==> src/rtl/jtkiwi_tilescan_pkg.sv <==
// Shared tile-layer constants: line geometry and tile RAM word layout.
// The scanner and the tile drawer both import this package.
package jtkiwi_tilescan_pkg;
  localparam logic [5:0] NTILES  = 6'd32;  // tiles per line
  localparam int         TILE_W  = 16;     // pixels per tile
  localparam int         COL_W   = 5;      // RAM word address: {sel, row, col}
  localparam int         ROW_W   = 5;
  localparam int         ADDR_W  = 1 + ROW_W + COL_W;
  localparam int         SEL_BIT = ADDR_W - 1;

  typedef enum logic [2:0] {
    IDLE, RDC, RDA, PEND, ISSUE, WAIT1, DONE
  } scan_st_t;

  function automatic logic [ADDR_W-1:0] tile_addr(input logic sel,
      input logic [ROW_W-1:0] row, input logic [COL_W-1:0] col);
    return {sel, row, col};
  endfunction
endpackage

==> src/rtl/jtkiwi_tilescan_fetch.sv <==
// Reads one tile (code word, then attr word) from tile RAM into a shadow
// register. The attr word is forwarded straight from the RAM in its arrival cycle.
module jtkiwi_tilescan_fetch
  import jtkiwi_tilescan_pkg::*;
(
  input  logic              clk,
  input  logic              rst,
  input  logic              i_clr,
  input  logic              i_start,
  input  logic [ROW_W-1:0]  i_row,
  input  logic [COL_W-1:0]  i_col,
  input  logic              i_take,
  output logic [ADDR_W-1:0] o_vram_addr,
  input  logic [15:0]       i_vram_dout,
  output logic              o_vld,
  output logic [15:0]       o_code,
  output logic [15:0]       o_attr
);
  logic [1:0]        r_ph;
  logic [ROW_W-1:0]  r_row;
  logic [COL_W-1:0]  r_col;
  logic [ADDR_W-1:0] r_addr;
  logic [15:0]       r_code, r_attr;
  logic              r_vld;

  assign o_vram_addr = r_addr;
  assign o_code      = r_code;
  assign o_vld       = r_vld | (r_ph == 2'd3);
  assign o_attr      = (r_ph == 2'd3) ? i_vram_dout : r_attr;

  // r_ph: 1 code address out, 2 attr address out / code on bus, 3 attr on bus
  always_ff @(posedge clk or posedge rst) begin
    if (rst) begin
      r_ph   <= 2'd0;
      r_row  <= '0;
      r_col  <= '0;
      r_addr <= '0;
      r_code <= '0;
      r_attr <= '0;
      r_vld  <= 1'b0;
    end else begin
      if (r_ph == 2'd2) r_code <= i_vram_dout;
      if (r_ph == 2'd3) r_attr <= i_vram_dout;
      if (i_clr || i_take) r_vld <= 1'b0;
      else if (r_ph == 2'd3) r_vld <= 1'b1;
      if (i_start) begin
        r_addr <= tile_addr(1'b0, i_row, i_col);
        r_row  <= i_row;
        r_col  <= i_col;
        r_ph   <= 2'd1;
      end else if (i_clr) begin
        r_ph <= 2'd0;
      end else begin
        case (r_ph)
          2'd1: begin
            r_addr <= tile_addr(1'b1, r_row, r_col);
            r_ph   <= 2'd2;
          end
          2'd2:    r_ph <= 2'd3;
          default: r_ph <= 2'd0;
        endcase
      end
    end
  end
endmodule

==> src/rtl/jtkiwi_tilescan.sv <==
// Tile layer line scanner: on each hs edge walks the 32 visible tiles of the
// line, prefetching tile i+1 while the drawer is busy with tile i.
module jtkiwi_tilescan
  import jtkiwi_tilescan_pkg::*;
(
  input  logic              rst,
  input  logic              clk,
  input  logic              hs,
  input  logic [8:0]        vrender,
  input  logic              en,
  input  logic [8:0]        scrx,
  input  logic [8:0]        scry,
  output logic [ADDR_W-1:0] vram_addr,
  input  logic [15:0]       vram_dout,
  output logic              draw,
  input  logic              busy,
  output logic [15:0]       code,
  output logic [15:0]       attr,
  output logic [8:0]        xpos,
  output logic [3:0]        ysub,
  output logic              done
);
  scan_st_t         r_st;
  logic             r_hs_d, r_en;
  logic [ROW_W-1:0] r_row;
  logic [3:0]       r_ysub_l;
  logic [8:0]       r_scrx;
  logic [5:0]       r_cnt;

  logic [8:0]       w_sum, w_xpos;
  logic             w_edge, w_issue, w_start, w_vld;
  logic [ROW_W-1:0] w_frow;
  logic [COL_W-1:0] w_fcol;
  logic [15:0]      w_code, w_attr;

  assign w_sum   = vrender + scry;
  assign w_edge  = hs & ~r_hs_d;
  assign w_issue = (r_st == PEND) && !w_edge && r_en && (r_cnt < NTILES) && w_vld && !busy;
  assign w_start = (w_edge & en) | (w_issue && (r_cnt < NTILES - 6'd1));
  assign w_frow  = w_edge ? w_sum[8:4] : r_row;
  assign w_fcol  = w_edge ? scrx[8:4] : r_cnt[4:0] + 5'd1 + r_scrx[8:4];
  assign w_xpos  = {r_cnt[4:0], 4'd0} - {5'd0, r_scrx[3:0]};

  jtkiwi_tilescan_fetch u_fetch (
    .clk         (clk),
    .rst         (rst),
    .i_clr       (w_edge),
    .i_start     (w_start),
    .i_row       (w_frow),
    .i_col       (w_fcol),
    .i_take      (w_issue),
    .o_vram_addr (vram_addr),
    .i_vram_dout (vram_dout),
    .o_vld       (w_vld),
    .o_code      (w_code),
    .o_attr      (w_attr)
  );

  always_ff @(posedge clk or posedge rst) begin
    if (rst) begin
      r_st     <= IDLE;
      r_hs_d   <= 1'b1;  // an hs already high when reset drops is not a new line
      r_en     <= 1'b0;
      r_row    <= '0;
      r_ysub_l <= '0;
      r_scrx   <= '0;
      r_cnt    <= '0;
      draw     <= 1'b0;
      done     <= 1'b0;
      code     <= '0;
      attr     <= '0;
      xpos     <= '0;
      ysub     <= '0;
    end else begin
      r_hs_d <= hs;
      if (w_edge) begin
        r_row    <= w_sum[8:4];
        r_ysub_l <= w_sum[3:0];
        r_scrx   <= scrx;
        r_en     <= en;
        r_cnt    <= '0;
        draw     <= 1'b0;
        done     <= 1'b0;
        r_st     <= en ? RDC : DONE;
      end else begin
        case (r_st)
          RDC: r_st <= RDA;
          RDA: r_st <= PEND;
          PEND: begin
            if (r_cnt == NTILES) begin
              if (!busy) begin
                done <= 1'b1;
                r_st <= DONE;
              end
            end else if (w_issue) begin
              draw  <= 1'b1;
              code  <= w_code;
              attr  <= w_attr;
              xpos  <= w_xpos;
              ysub  <= r_ysub_l;
              r_cnt <= r_cnt + 6'd1;
              r_st  <= ISSUE;
            end
          end
          ISSUE: begin
            draw <= 1'b0;
            r_st <= WAIT1;
          end
          WAIT1:   r_st <= PEND;  // drawer's busy is not valid yet
          DONE:    done <= 1'b1;
          default: r_st <= IDLE;
        endcase
      end
    end
  end
endmodule

==> config.mk <==
export PLATFORM = asap7
export DESIGN_NAME = jtkiwi_tilescan
export DESIGN_NICKNAME = d
export VERILOG_FILES = /design/src/rtl/jtkiwi_tilescan_pkg.sv /design/src/rtl/jtkiwi_tilescan_fetch.sv /design/src/rtl/jtkiwi_tilescan.sv
export SDC_FILE = /design/constraint.sdc
export NUM_CORES = 1
export LEC_CHECK = 0
export BUFFER_PORTS_ARGS = -buffer_cell BUFx2_ASAP7_75t_R
export CAP_MARGIN = 5
export CORE_ASPECT_RATIO = 1.4
export CORE_MARGIN = 1
export CORE_UTILIZATION = 45
export CORNER = BC
export DETAILED_ROUTE_END_ITERATION = 10
export PLACE_DENSITY = 0.67
export SYNTH_ARGS = -nofsm -noshare
export SYNTH_HDL_FRONTEND = slang
export SYNTH_SLANG_ARGS = --single-unit
==> constraint.sdc <==
# times in ps, capacitances in fF
create_clock -name clk -period 1080 [get_ports clk]
set_clock_uncertainty 20 [all_clocks]
set_input_delay 216 -clock clk [delete_from_list [all_inputs] [get_ports clk]]
set_output_delay 216 -clock clk [all_outputs]
set_load 1 [all_outputs]
==> results of run 1 <==
==> kinds of logic (layout without fill, tap and decap cells) <==
| family | after synthesis | count (layout) |
|---|---|---|
| flops | 132 | 132 |
| compound gates | 165 | 165 |
| fa+ha+maj | 9 | 9 |
| xor+xnor | 17 | 17 |
| buf+inv | 111 | 214 |
| simple gates | 181 | 181 |
| other cells | 1 | 132 |
==> registers in the layout, indices dropped and copies added, names as in the netlist <==
| signal | cells |
|---|---|
| r_ysub_l | 4 |
| r_row | 5 |
| u_fetch.r_row | 5 |
| draw | 1 |
| u_fetch.r_col | 5 |
| r_en | 1 |
| xpos | 9 |
| ysub | 4 |
| r_scrx | 9 |
| u_fetch.r_ph | 2 |
| u_fetch.o_code | 16 |
| u_fetch.r_vld | 1 |
| r_hs_d | 1 |
| r_cnt | 6 |
| u_fetch.r_attr | 16 |
| u_fetch.o_vram_addr | 11 |
| attr | 16 |
| done | 1 |
| code | 16 |
| r_st | 3 |
==> routing by layer <==
metal  vias up  part of all wire (%)  track usage, %
M7           -                     0               0
M6           0                     0               0
M5           0                   2.9            2.40
M4          66                   7.7            2.25
M3         346                    54            18.3
M2        3399                    35            18.1
M1        2293                     -               -
==> cell usage in the layout (no fill, tap or decap), types with 4 or more instances in the layout <==
| cell type | count |
|---|---|
| DFFASRHQNx1 | 132 |
| TIEHIx1 | 132 |
| BUFx2 | 105 |
| NAND2x1 | 87 |
| OA21x2 | 78 |
| INVx1 | 73 |
| AO21x1 | 43 |
| AND2x2 | 33 |
| AND3x1 | 18 |
| AOI21x1 | 18 |
| BUFx10 | 16 |
| NOR2x1 | 13 |
| XNOR2x2 | 10 |
| OR3x1 | 9 |
| XOR2x2 | 7 |
| OR2x2 | 7 |
| OA211x2 | 7 |
| INVx3 | 6 |
| FAx1 | 5 |
| INVx4 | 5 |
| MAJx2 | 4 |
| OAI21x1 | 4 |
| OR4x1 | 4 |
==> worst max-delay path, stage by stage <==
cell and delay (ps):
BUFx2 12, NOR2x1 12, AND5x2 35, AND2x2 75, AOI22x1 70, OA211x2 54
AO21x1 16
==> through the flow <==
step                      setup WS [ps]  cell area, um^2  hold slack [ps]  instances  power [uW]
after global placement              542              109             17.5        944         610
after floorplan                     501              100             16.0        747         547
final                               617              114             17.4        976         792
after detailed placement            540              109             17.4        945         614
after global routing                601              114             19.0        976         820
after CTS                           601              114             17.6        976         797
==> how the worst max path moves through the flow <==
stage	from	end
3_5_place_dp	busy	u_fetch.o_vram_addr[7]
5_1_grt	busy	u_fetch.o_vram_addr[7]
3_3_place_gp	busy	u_fetch.o_vram_addr[7]
4_1_cts	busy	u_fetch.o_vram_addr[7]
6_report	busy	u_fetch.o_vram_addr[7]
2_1_floorplan	rst	r_hs_d
==> power by group through the flow <==
stage	clock network (uW)	logic [uW]	registers [uW]
3_5_place_dp	0	287	327
5_1_grt	191	303	326
4_1_cts	185	289	323
6_report	183	287	323
3_3_place_gp	0	284	326
2_1_floorplan	0	227	320
==> layout make-up <==
type / instances / area share [%]
Sequential cell: 132 / 43.9
Multi-Input combinational cell: 372 / 33.5
Timing Repair Buffer: 108 / 7.15
Tie cell: 132 / 5.07
Clock buffer: 20 / 3.42
Tap cell: 126 / 3.22
Inverter: 75 / 2.93
Clock inverter: 11 / 0.819
==> metrics.txt, run 1 <==
register share of total power=approximately two fifths; sequential area share after synthesis=52.9%; pin count of the biggest net entering global routing=68; aggregate global-route resource usage=between 8 and 9%; synth unique cells=38; synth top area cells=DFFASRHQNx1 (53%), OA21x2 (8.4%), NAND2x1 (8.0%); Sw Ratio=31.7%; Crit Path Max Fanout=67; CP endpoint kind=flop; IO Port Bufs=105; setup TNS=0 ps; postcts setup bufs=0; Final Max Tran Viols=0; Fillers=1083; vias in the first global route=5913; maximum vdd ir drop=1700 uV; via count=around 6100; number of synthesized register bits=132; Util after Layout=54.9%; Final nets=891; WS Path Type=in -> reg; Most used DFF post-synth=DFFASRHQNx1; period utilisation layout=42.9%; hold path depth=1; Switch Pwr=251 uW; r2r setup slk=719 ps; Max Buffers Root-to-Sink=2; simple-gate share of the synthesized area=between 10% and 20%; hold_sp=u_fetch.r_col[4]; Post-Synthesis Cells=616; Slew headroom=approximately 25%; H-tree depth=4; nature of the critical path startpoint=input pin; first-pass GRT wire length=2970 um; crit path time final=463 ps; average wire per standard cell=between 1.5 and 2 um; Worst Hold End=u_fetch.r_col[4]; RR Startpoint=r_st[0]; outcome=complete, no violations; Routed Antenna Nets=0; RSZ-0062 raised after global routing=false; full die area=around 270 um^2; core area=208 um^2; Register Area=50.0 um^2; Initial DRC Count=181; Fmax achieved=2160 MHz; XOR/XNOR Fraction of Synth Area=roughly 2.9%; async set-reset flop share out of synthesis=100%; M4 routed WL=between 100 and 150 um; ant diodes=0; Mapped Area=about 95 um^2; MaxCap Viol Count=0; hold buffers post-CTS=0; DR WL M3=979 um; largest family of logic cells by synthesized area=compound AO/OA/AOI/OAI gates; DR vias/cell=6.25; Die H=19.2 um; row count=63; final setup vio count=0; CTS tree=built; R2R cell count=6; PwrDens=6950 nW/um^2; Worst-Margin Slew=240 ps; Die Wd=14.3 um; post-CTS resize count=0; P_int=~540 uW; area fraction in compound gates after synthesis=18.4%; Clock Latency Late Sink=61 ps; Initial Utilization=45.5%; Initial DRT Pass Iterations=3; clock tree sinks=132; share of cells above drive strength 1=35.1%; Multi-input gate area=38.2 um^2; Yosys warnings=1; Mapped Avg Cell Area=~0.15 um^2; Clk Tree Root Cell=BUFx4; count leader, synth=DFFASRHQNx1; FF-to-FF End=u_fetch.o_vram_addr[7]; Layout area overhead=20.5%; Adder-Cell Fraction of Synth Area=1.63%; WL final=1810 um; clock slew at reported path FFs=~11 ps; IO Pins=106; Combinational Power Share=a little over a third; static leakage=between 0.05 and 0.06 uW; share of the synthesized area in the top cell type=around 53%; library cell with the largest summed area after synthesis=DFFASRHQNx1; drc violations=0; GPL Wtd Cong=0.558; CP Data Arrival Time=495 ps; GRT Residual Overflow=0; Hold Fails Final Rpt=0; Critical Path RT=between 1000 and 1500 ps; HPWL after DPL=1360 um; CTS Buf Count=17; M2 wire length=between 600 and 700 um; Clk pwr share=~23%; HP Class=reg -> reg; most frequent cells after synthesis=DFFASRHQNx1 (132), NAND2x1 (87), OA21x2 (78)
(Power assumes the default switching activity.)
==> run 2: changes to the inputs <==
--- a/config.mk
+++ b/config.mk
@@ -12,7 +12,7 @@
 export CORE_UTILIZATION = 45
 export CORNER = BC
 export DETAILED_ROUTE_END_ITERATION = 10
-export PLACE_DENSITY = 0.67
+export PLACE_DENSITY = 0.69
 export SYNTH_ARGS = -nofsm -noshare
 export SYNTH_HDL_FRONTEND = slang
 export SYNTH_SLANG_ARGS = --single-unit
==> constraint.sdc (replaced) <==
# times in ps, capacitances in fF
create_clock -name clk -period 410 [get_ports clk]
set_clock_uncertainty 20 [all_clocks]
set_input_delay 82 -clock clk [delete_from_list [all_inputs] [get_ports clk]]
set_output_delay 82 -clock clk [all_outputs]
set_load 1 [all_outputs]
==> run 2 against run 1 <==
Net effect: critical endpoint is now u_fetch.o_vram_addr[4]; global-route usage hardly changed; register-to-register slack worse by 610 ps; first-iteration DRC count is 28% lower; combinational power grew to 2.6 times the previous value; cell area is 0.78% higher; wire length is 0.44% higher; utilization is 0.43 points higher; sequential power grew to 2.6 times the previous value; sequential share of layout area is 0.34 points lower; clock power grew to 2.9 times the previous value; sequential cell count stayed put.
==> metrics.txt, run 2 (synthesis results as in run 1) <==
Routed Antenna Nets=0 (unchanged); Die H=19.2 um (unchanged); static leakage=0.0565 uW (+1.6%); Max Buffers Root-to-Sink=2 (unchanged); drc violations=0 (unchanged); P_int=1460 uW (+170%); Clk pwr share=24.6% (+1.5 points); crit path to=u_fetch.o_vram_addr[4]; WS Path Type=reg -> reg; Initial Utilization=45.5% (unchanged); setup TNS=0 ps (unchanged); ant diodes=0 (unchanged); clock slew at reported path FFs=11 ps (about the same); aggregate global-route resource usage=8.37% (-0.043 points); crit path time final=299 ps; fin worst setup slack=111 ps (-505 ps); Clk Tree Root Cell=BUFx4; WL final=1820 um (+0.44%); CP Data Arrival Time=325 ps (-170 ps); DR vias/cell=6.24 (-0.20%); CTS tree=built; Sw Ratio=31.1% (-0.57 points); Final nets=895 (+0.45%); CTS Buf Count=17 (unchanged); RR Startpoint=r_cnt[1]; GPL Wtd Cong=0.556 (-0.41%); CP endpoint kind=flop; IO Port Bufs=105 (unchanged); Die Wd=14.3 um (unchanged); beginning of the critical path=r_cnt[1]; final setup vio count=0 (unchanged); HPWL after DPL=1340 um (-1.5%); postcts setup bufs=0 (unchanged); r2r setup slk=111 ps (-608 ps); hold buffers post-CTS=0 (unchanged); vias in the first global route=5841 (-1.2%); pin count of the biggest net entering global routing=67 (-1.5%); clock tree sinks=132 (unchanged); Final Max Tran Viols=0 (unchanged); H-tree depth=4 (unchanged); register share of total power=39.9% (-0.8 points); R2R cell count=10 (+4); pre-CTS setup slack=95.3 ps (-445 ps); outcome=complete, no violations; Hold Fails Final Rpt=0 (unchanged); Initial DRC Count=130 (-28%); via count=6123 (+0.31%); Clock Latency Late Sink=62 ps (about the same); first-pass GRT wire length=2930 um (-1.3%); share of cells above drive strength 1=35.4% (+0.38 points); Worst-Margin Slew=147 ps (-93.7 ps); Layout area overhead=21.5%; Switch Pwr=662 uW (+160%); period utilisation layout=72.8%; FF-to-FF End=u_fetch.o_vram_addr[4]; PwrDens=18500 nW/um^2 (+170%); nature of the critical path startpoint=flop; Fillers=1109 (+2.4%); full die area=273 um^2 (unchanged); core area=208 um^2 (unchanged); row count=63 (unchanged); Critical Path RT=436 ps (-675 ps); HP Class=in -> reg; MaxCap Viol Count=0 (unchanged); average wire per standard cell=1.86 um (about the same); GRT Residual Overflow=0 (unchanged); Combinational Power Share=35.5% (-0.7 points); Fmax achieved=3350 MHz; IO Pins=106 (unchanged); most frequent cells in the layout=DFFASRHQNx1 (132), TIEHIx1 (132), BUFx2 (106); Initial DRT Pass Iterations=3 (unchanged); Slew headroom=54.2% (+29 points); RSZ-0062 raised after global routing=false; post-CTS resize count=0 (unchanged); Crit Path Max Fanout=9 (-87%); maximum vdd ir drop=5360 uV (+220%)
[run 2: critical path: stages (launching register included)]
cell and delay, ps:
DFFASRHQNx1 61, INVx1 27, FAx1 20, INVx1 13
FAx1 18, FAx1 22, XNOR2x2 27, XNOR2x2 24
OA211x2 23, AOI21x1 11, AO21x1 16
[run 2: cell type report]
type	instances	area (um^2)	share of cell area, %
timing repair buffer	112	8.38	7.30
clock buffer	23	4.49	3.91
inverter	75	3.34	2.91
tie	132	5.77	5.03
multi-input combinational	372	38.2	33.2
sequential	132	50.0	43.6
tap	126	3.67	3.20
clock inverter	9	0.991	0.863
[run 2: routing by layer]
metal | up-vias | global-route usage [%] | routed length [um]
M2 | 3448 | 17.8 | 654
M3 | 309 | 18.0 | 965
M4 | 64 | 2.47 | 139
M5 | 0 | 2.55 | 62
M7 | - | 0 | 0
M1 | 2302 | - | -
M6 | 0 | 0 | 0
[run 2: worst min-delay path by stage]
stage | from | cells after the start | end | slack, ps
after floorplan | u_fetch.r_col[4] | 1 | u_fetch.r_col[4] | 16
after global placement | u_fetch.r_col[4] | 1 | u_fetch.r_col[4] | 18
after detailed placement | u_fetch.r_col[2] | 1 | u_fetch.r_col[2] | 18
after CTS | hs | 1 | r_hs_d | 6
after global routing | hs | 1 | r_hs_d | 4
final | hs | 1 | r_hs_d | 7
[run 2: power by group through the flow]
stage | Sequential, uW | Clock (uW) | Combinational [uW]
finish | 848 | 524 | 755
global route | 858 | 544 | 796
global placement | 857 | 0 | 754
CTS | 849 | 529 | 762
detailed placement | 858 | 0 | 757
floorplan | 841 | 0 | 597
[run 2: metrics by stage]
step | util [%] | total power (uW) | instances | cell area, um^2 | hold WS, ps
finish | 55.3 | 2130 | 981 | 115 | 7.32
global route | 55.3 | 2200 | 981 | 115 | 4.42
CTS | 55.3 | 2140 | 981 | 115 | 5.68
detailed placement | 52.7 | 1620 | 949 | 109 | 17.8
global placement | 52.7 | 1610 | 949 | 109 | 17.5
floorplan | - | 1440 | 747 | 100 | 16.0
==> run 3: changes to the inputs <==
--- a/config.mk
+++ b/config.mk
@@ -5,6 +5,7 @@
 export SDC_FILE = /design/constraint.sdc
 export NUM_CORES = 1
 export LEC_CHECK = 0
+export ABC_AREA = 1
 export BUFFER_PORTS_ARGS = -buffer_cell BUFx2_ASAP7_75t_R
 export CAP_MARGIN = 5
 export CORE_ASPECT_RATIO = 1.4
==> constraint.sdc (replaced) <==
# times in ps, capacitances in fF
create_clock -name clk -period 270 [get_ports clk]
set_clock_uncertainty 20 [all_clocks]
set_input_delay 54 -clock clk [delete_from_list [all_inputs] [get_ports clk]]
set_output_delay 54 -clock clk [all_outputs]
set_load 1 [all_outputs]
==> run 3 against run 2 <==
Net effect: global-route usage increased by 0.22 points; setup slack got worse by 110 ps; sequential power increased by 32%; hold slack got worse by 5.4 ps; largest power group unchanged; sequential share of layout area decreased by 2.6 points; utilization increased by 3.2 points; combinational power increased by 38%; clock-buffer cell count decreased by 3; clock power increased by 51%.
==> metrics.txt, run 3 <==
outcome=complete, no violations; Mapped Area=95.4 um^2 (+0.86%); Yosys warnings=1 (unchanged); CP Data Arrival Time=291 ps (-34 ps); Initial Utilization=45.7% (+0.19 points); Crit Path Max Fanout=2 (-7); Max stage delay on crit path=45 ps (-16 ps); Routed Antenna Nets=0 (unchanged); delay-heaviest family, CP=adder cells; Post-Synthesis Cells=655 (+6.3%); pin count of the biggest net entering global routing=48 (-28%); fin area=122 um^2 (+6.3%); final setup vio count=0 (unchanged); Initial DRC Count=101 (-22%); CP Cell Sequence=NAND2x1, FAx1, INVx1, FAx1, FAx1, XOR2x2, XOR2x2, AOI21x1, NAND2x1, OAI21x1, AOI21x1; Critical Path RT=296 ps (-141 ps); Die H=19.2 um (+0.39%); GPL Wtd Cong=0.544 (-2.2%); placed insts=1023 (+7.8%); Layout area overhead=28.0%; Clk Tree Root Cell=BUFx4; Slew headroom=64.2% (+10 points); CTS tree=built; static leakage=0.0590 uW (+4.5%); Fin Hold WS=1.88 ps (-5.45 ps); DR vias/cell=5.98 (-4.1%); ant diodes=0 (unchanged); RSZ-0062 raised after global routing=true; nature of the critical path startpoint=flop; Clock Latency Late Sink=61 ps (about the same); Initial DRT Pass Iterations=3 (unchanged); crit path time final=265 ps (-33.6 ps); Max Buffers Root-to-Sink=2 (unchanged); IO Port Bufs=105 (unchanged); PnR Total Power=2960 uW (+39%); full die area=275 um^2 (+0.76%); CP endpoint kind=flop; FF-to-FF End=u_fetch.o_vram_addr[4]; maximum vdd ir drop=6800 uV (+27%); M2 wire length=674 um (+3.1%); drc violations=0 (unchanged); beginning of the critical path=r_cnt[0]; synth unique cells=33 (-13%); RR Startpoint=r_cnt[0]; r2r setup slk=5 ps (-106 ps); HPWL after DPL=1360 um (+1.8%); Area after DPL=113 um^2 (+3.7%); async set-reset flop share out of synthesis=100% (unchanged); sequential area share after synthesis=52.5% (-0.45 points); GRT Residual Overflow=0 (unchanged); via count=6576 (+7.4%); HP Class=in -> reg; Worst-Margin Slew=115 ps (-32.0 ps); most common cell after layout, fill and taps aside=BUFx2; CP max stage cell=DFFASRHQNx1; crit path to=u_fetch.o_vram_addr[4]; Final Max Tran Viols=0 (unchanged); row count=63 (unchanged); M4 routed WL=144 um (+3.6%); Layout Cells excl Fill=1099 (+12%); pre-CTS setup slack=-6.01 ps (-101 ps); first-pass GRT wire length=3040 um (+3.8%); Final nets=1014 (+13%); Fmax achieved=3770 MHz (+13%); H-tree depth=4 (unchanged); Hold Fails Final Rpt=0 (unchanged); fin worst setup slack=4.98 ps (-106 ps); aggregate global-route resource usage=8.60% (+0.22 points); average wire per standard cell=1.69 um (-9.0%); core area=209 um^2 (+0.44%); Die Wd=14.3 um (+0.37%); DR WL M3=980 um (+1.6%); critical path depth in cells=11 (+1); Buf/Inv on CP=1 (-1); clock slew at reported path FFs=13 ps (+2 ps); CTS Buf Count=17 (unchanged); MaxCap Viol Count=0 (unchanged); cell mode on critical path=FAx1; IO Pins=106 (unchanged); Most used DFF post-synth=DFFASRHQNx1; most frequent cells in the layout=BUFx2 (150), DFFASRHQNx1 (132), TIEHIx1 (132); WS Path Type=reg -> reg; Mapped Avg Cell Area=0.146 um^2 (-5.1%); R2R cell count=11 (+1); vias in the first global route=6307 (+8.0%); share of the synthesized area in the top cell type=52.5% (-0.45 points); synth top area cells=DFFASRHQNx1 (52%), NOR2x1 (9.6%), AO21x1 (9.2%); most frequent cells after synthesis=DFFASRHQNx1 (132), INVx1 (107), NOR2x1 (105); postcts setup bufs=0 (unchanged); period utilisation layout=98.2% (+25 points); count leader, synth=DFFASRHQNx1; clock tree sinks=132 (unchanged); number of synthesized register bits=132 (unchanged); share of cells above drive strength 1=27.0% (-8.4 points); WL final=1860 um (+2.0%); library cell with the largest summed area after synthesis=DFFASRHQNx1; post-CTS resize count=0 (unchanged); PwrDens=24200 nW/um^2 (+31%)
==> run 3: cell types whose count changed after synthesis, sizes merged, moves of 13 or more <==
| cell | change |
|---|---|
| AND3 | +19 |
| OAI21 | +15 |
| NAND2 | -55 |
| AOI21 | +13 |
| OA21 | -71 |
| AND2 | -26 |
| AO21 | +54 |
| NOR2 | +93 |
| INV | +36 |
==> run 3: through the flow <==
step / utilization [%] / TNS, ps
after floorplan: - / -17.5
after global placement: 54.4 / -11.3
after detailed placement: 54.4 / -18.1
after CTS: 58.4 / 0
after global routing: 58.5 / -8.41
final: 58.5 / 0
==> run 3: cell type report <==
cell class	count	area [um^2]
sequential	132	50.0
timing repair buffer	185	14.3
multi-input combinational	382	38.0
tie	132	5.77
fill	1175	86.4
clock inverter	11	1.31
inverter	111	4.96
tap	126	3.67
clock buffer	20	4.07
==> run 3: how the worst min path moves through the flow <==
| stage | startpoint | end | slack (ps) | cells after the start |
|---|---|---|---|---|
| 4_1_cts | vram_dout[3] | u_fetch.o_code[3] | 0.1 | 3 |
| 3_3_place_gp | r_row[0] | r_row[0] | 19 | 1 |
| 2_1_floorplan | r_row[0] | r_row[0] | 18 | 1 |
| 5_1_grt | vrender[0] | r_ysub_l[0] | 0.4 | 4 |
| 3_5_place_dp | xpos[5] | xpos[5] | 20 | 1 |
| 6_report | vrender[0] | r_ysub_l[0] | 2 | 4 |
==> run 3: tightest hold or removal path, delay by kind of cell <==
family | cells | cell delay (ps)
AOI/OAI and AO/OA | 1 | 5
buffers and inverters | 2 | 23
and+or+nand+nor | 1 | 14
==> run 3: kinds of logic (layout without fill, tap and decap cells) <==
group | Yosys count | count (layout) | synth area share [%]
and+or+nand+nor | 193 | 193 | 18.2
AOI/OAI and AO/OA | 165 | 165 | 17.3
buffers and inverters | 140 | 327 | 7.74
DFF | 132 | 132 | 52.5
xor gates and xnor gates | 19 | 19 | 3.20
adders and majority gates | 5 | 5 | 1.07
other | 1 | 132 | 0.0459
==> run 3: routing by layer <==
layer | global-route usage [%] | up-vias | share of wire, %
M6 | 0 | 0 | 0
M2 | 18.5 | 3643 | 36
M3 | 18.7 | 339 | 53
M4 | 2.14 | 69 | 7.8
M7 | 0 | - | 0
M5 | 2.53 | 0 | 3.1
M1 | - | 2525 | -
==> run 3: timing repair <==
item | 4_1_cts | 5_1_grt
hold endpoints to repair | 72 | 3
endpoints found under the setup margin | 0 | 2
hold buffers | 42 | 3
==> run 3: report_power, final <==
part / total [uW] / internal, uW / leakage [uW] / switching, uW
registers: 1120 / 995 / 0.0146 / 130
logic: 1040 / 495 / 0.0397 / 549
clock network: 790 / 453 / 0.00476 / 337
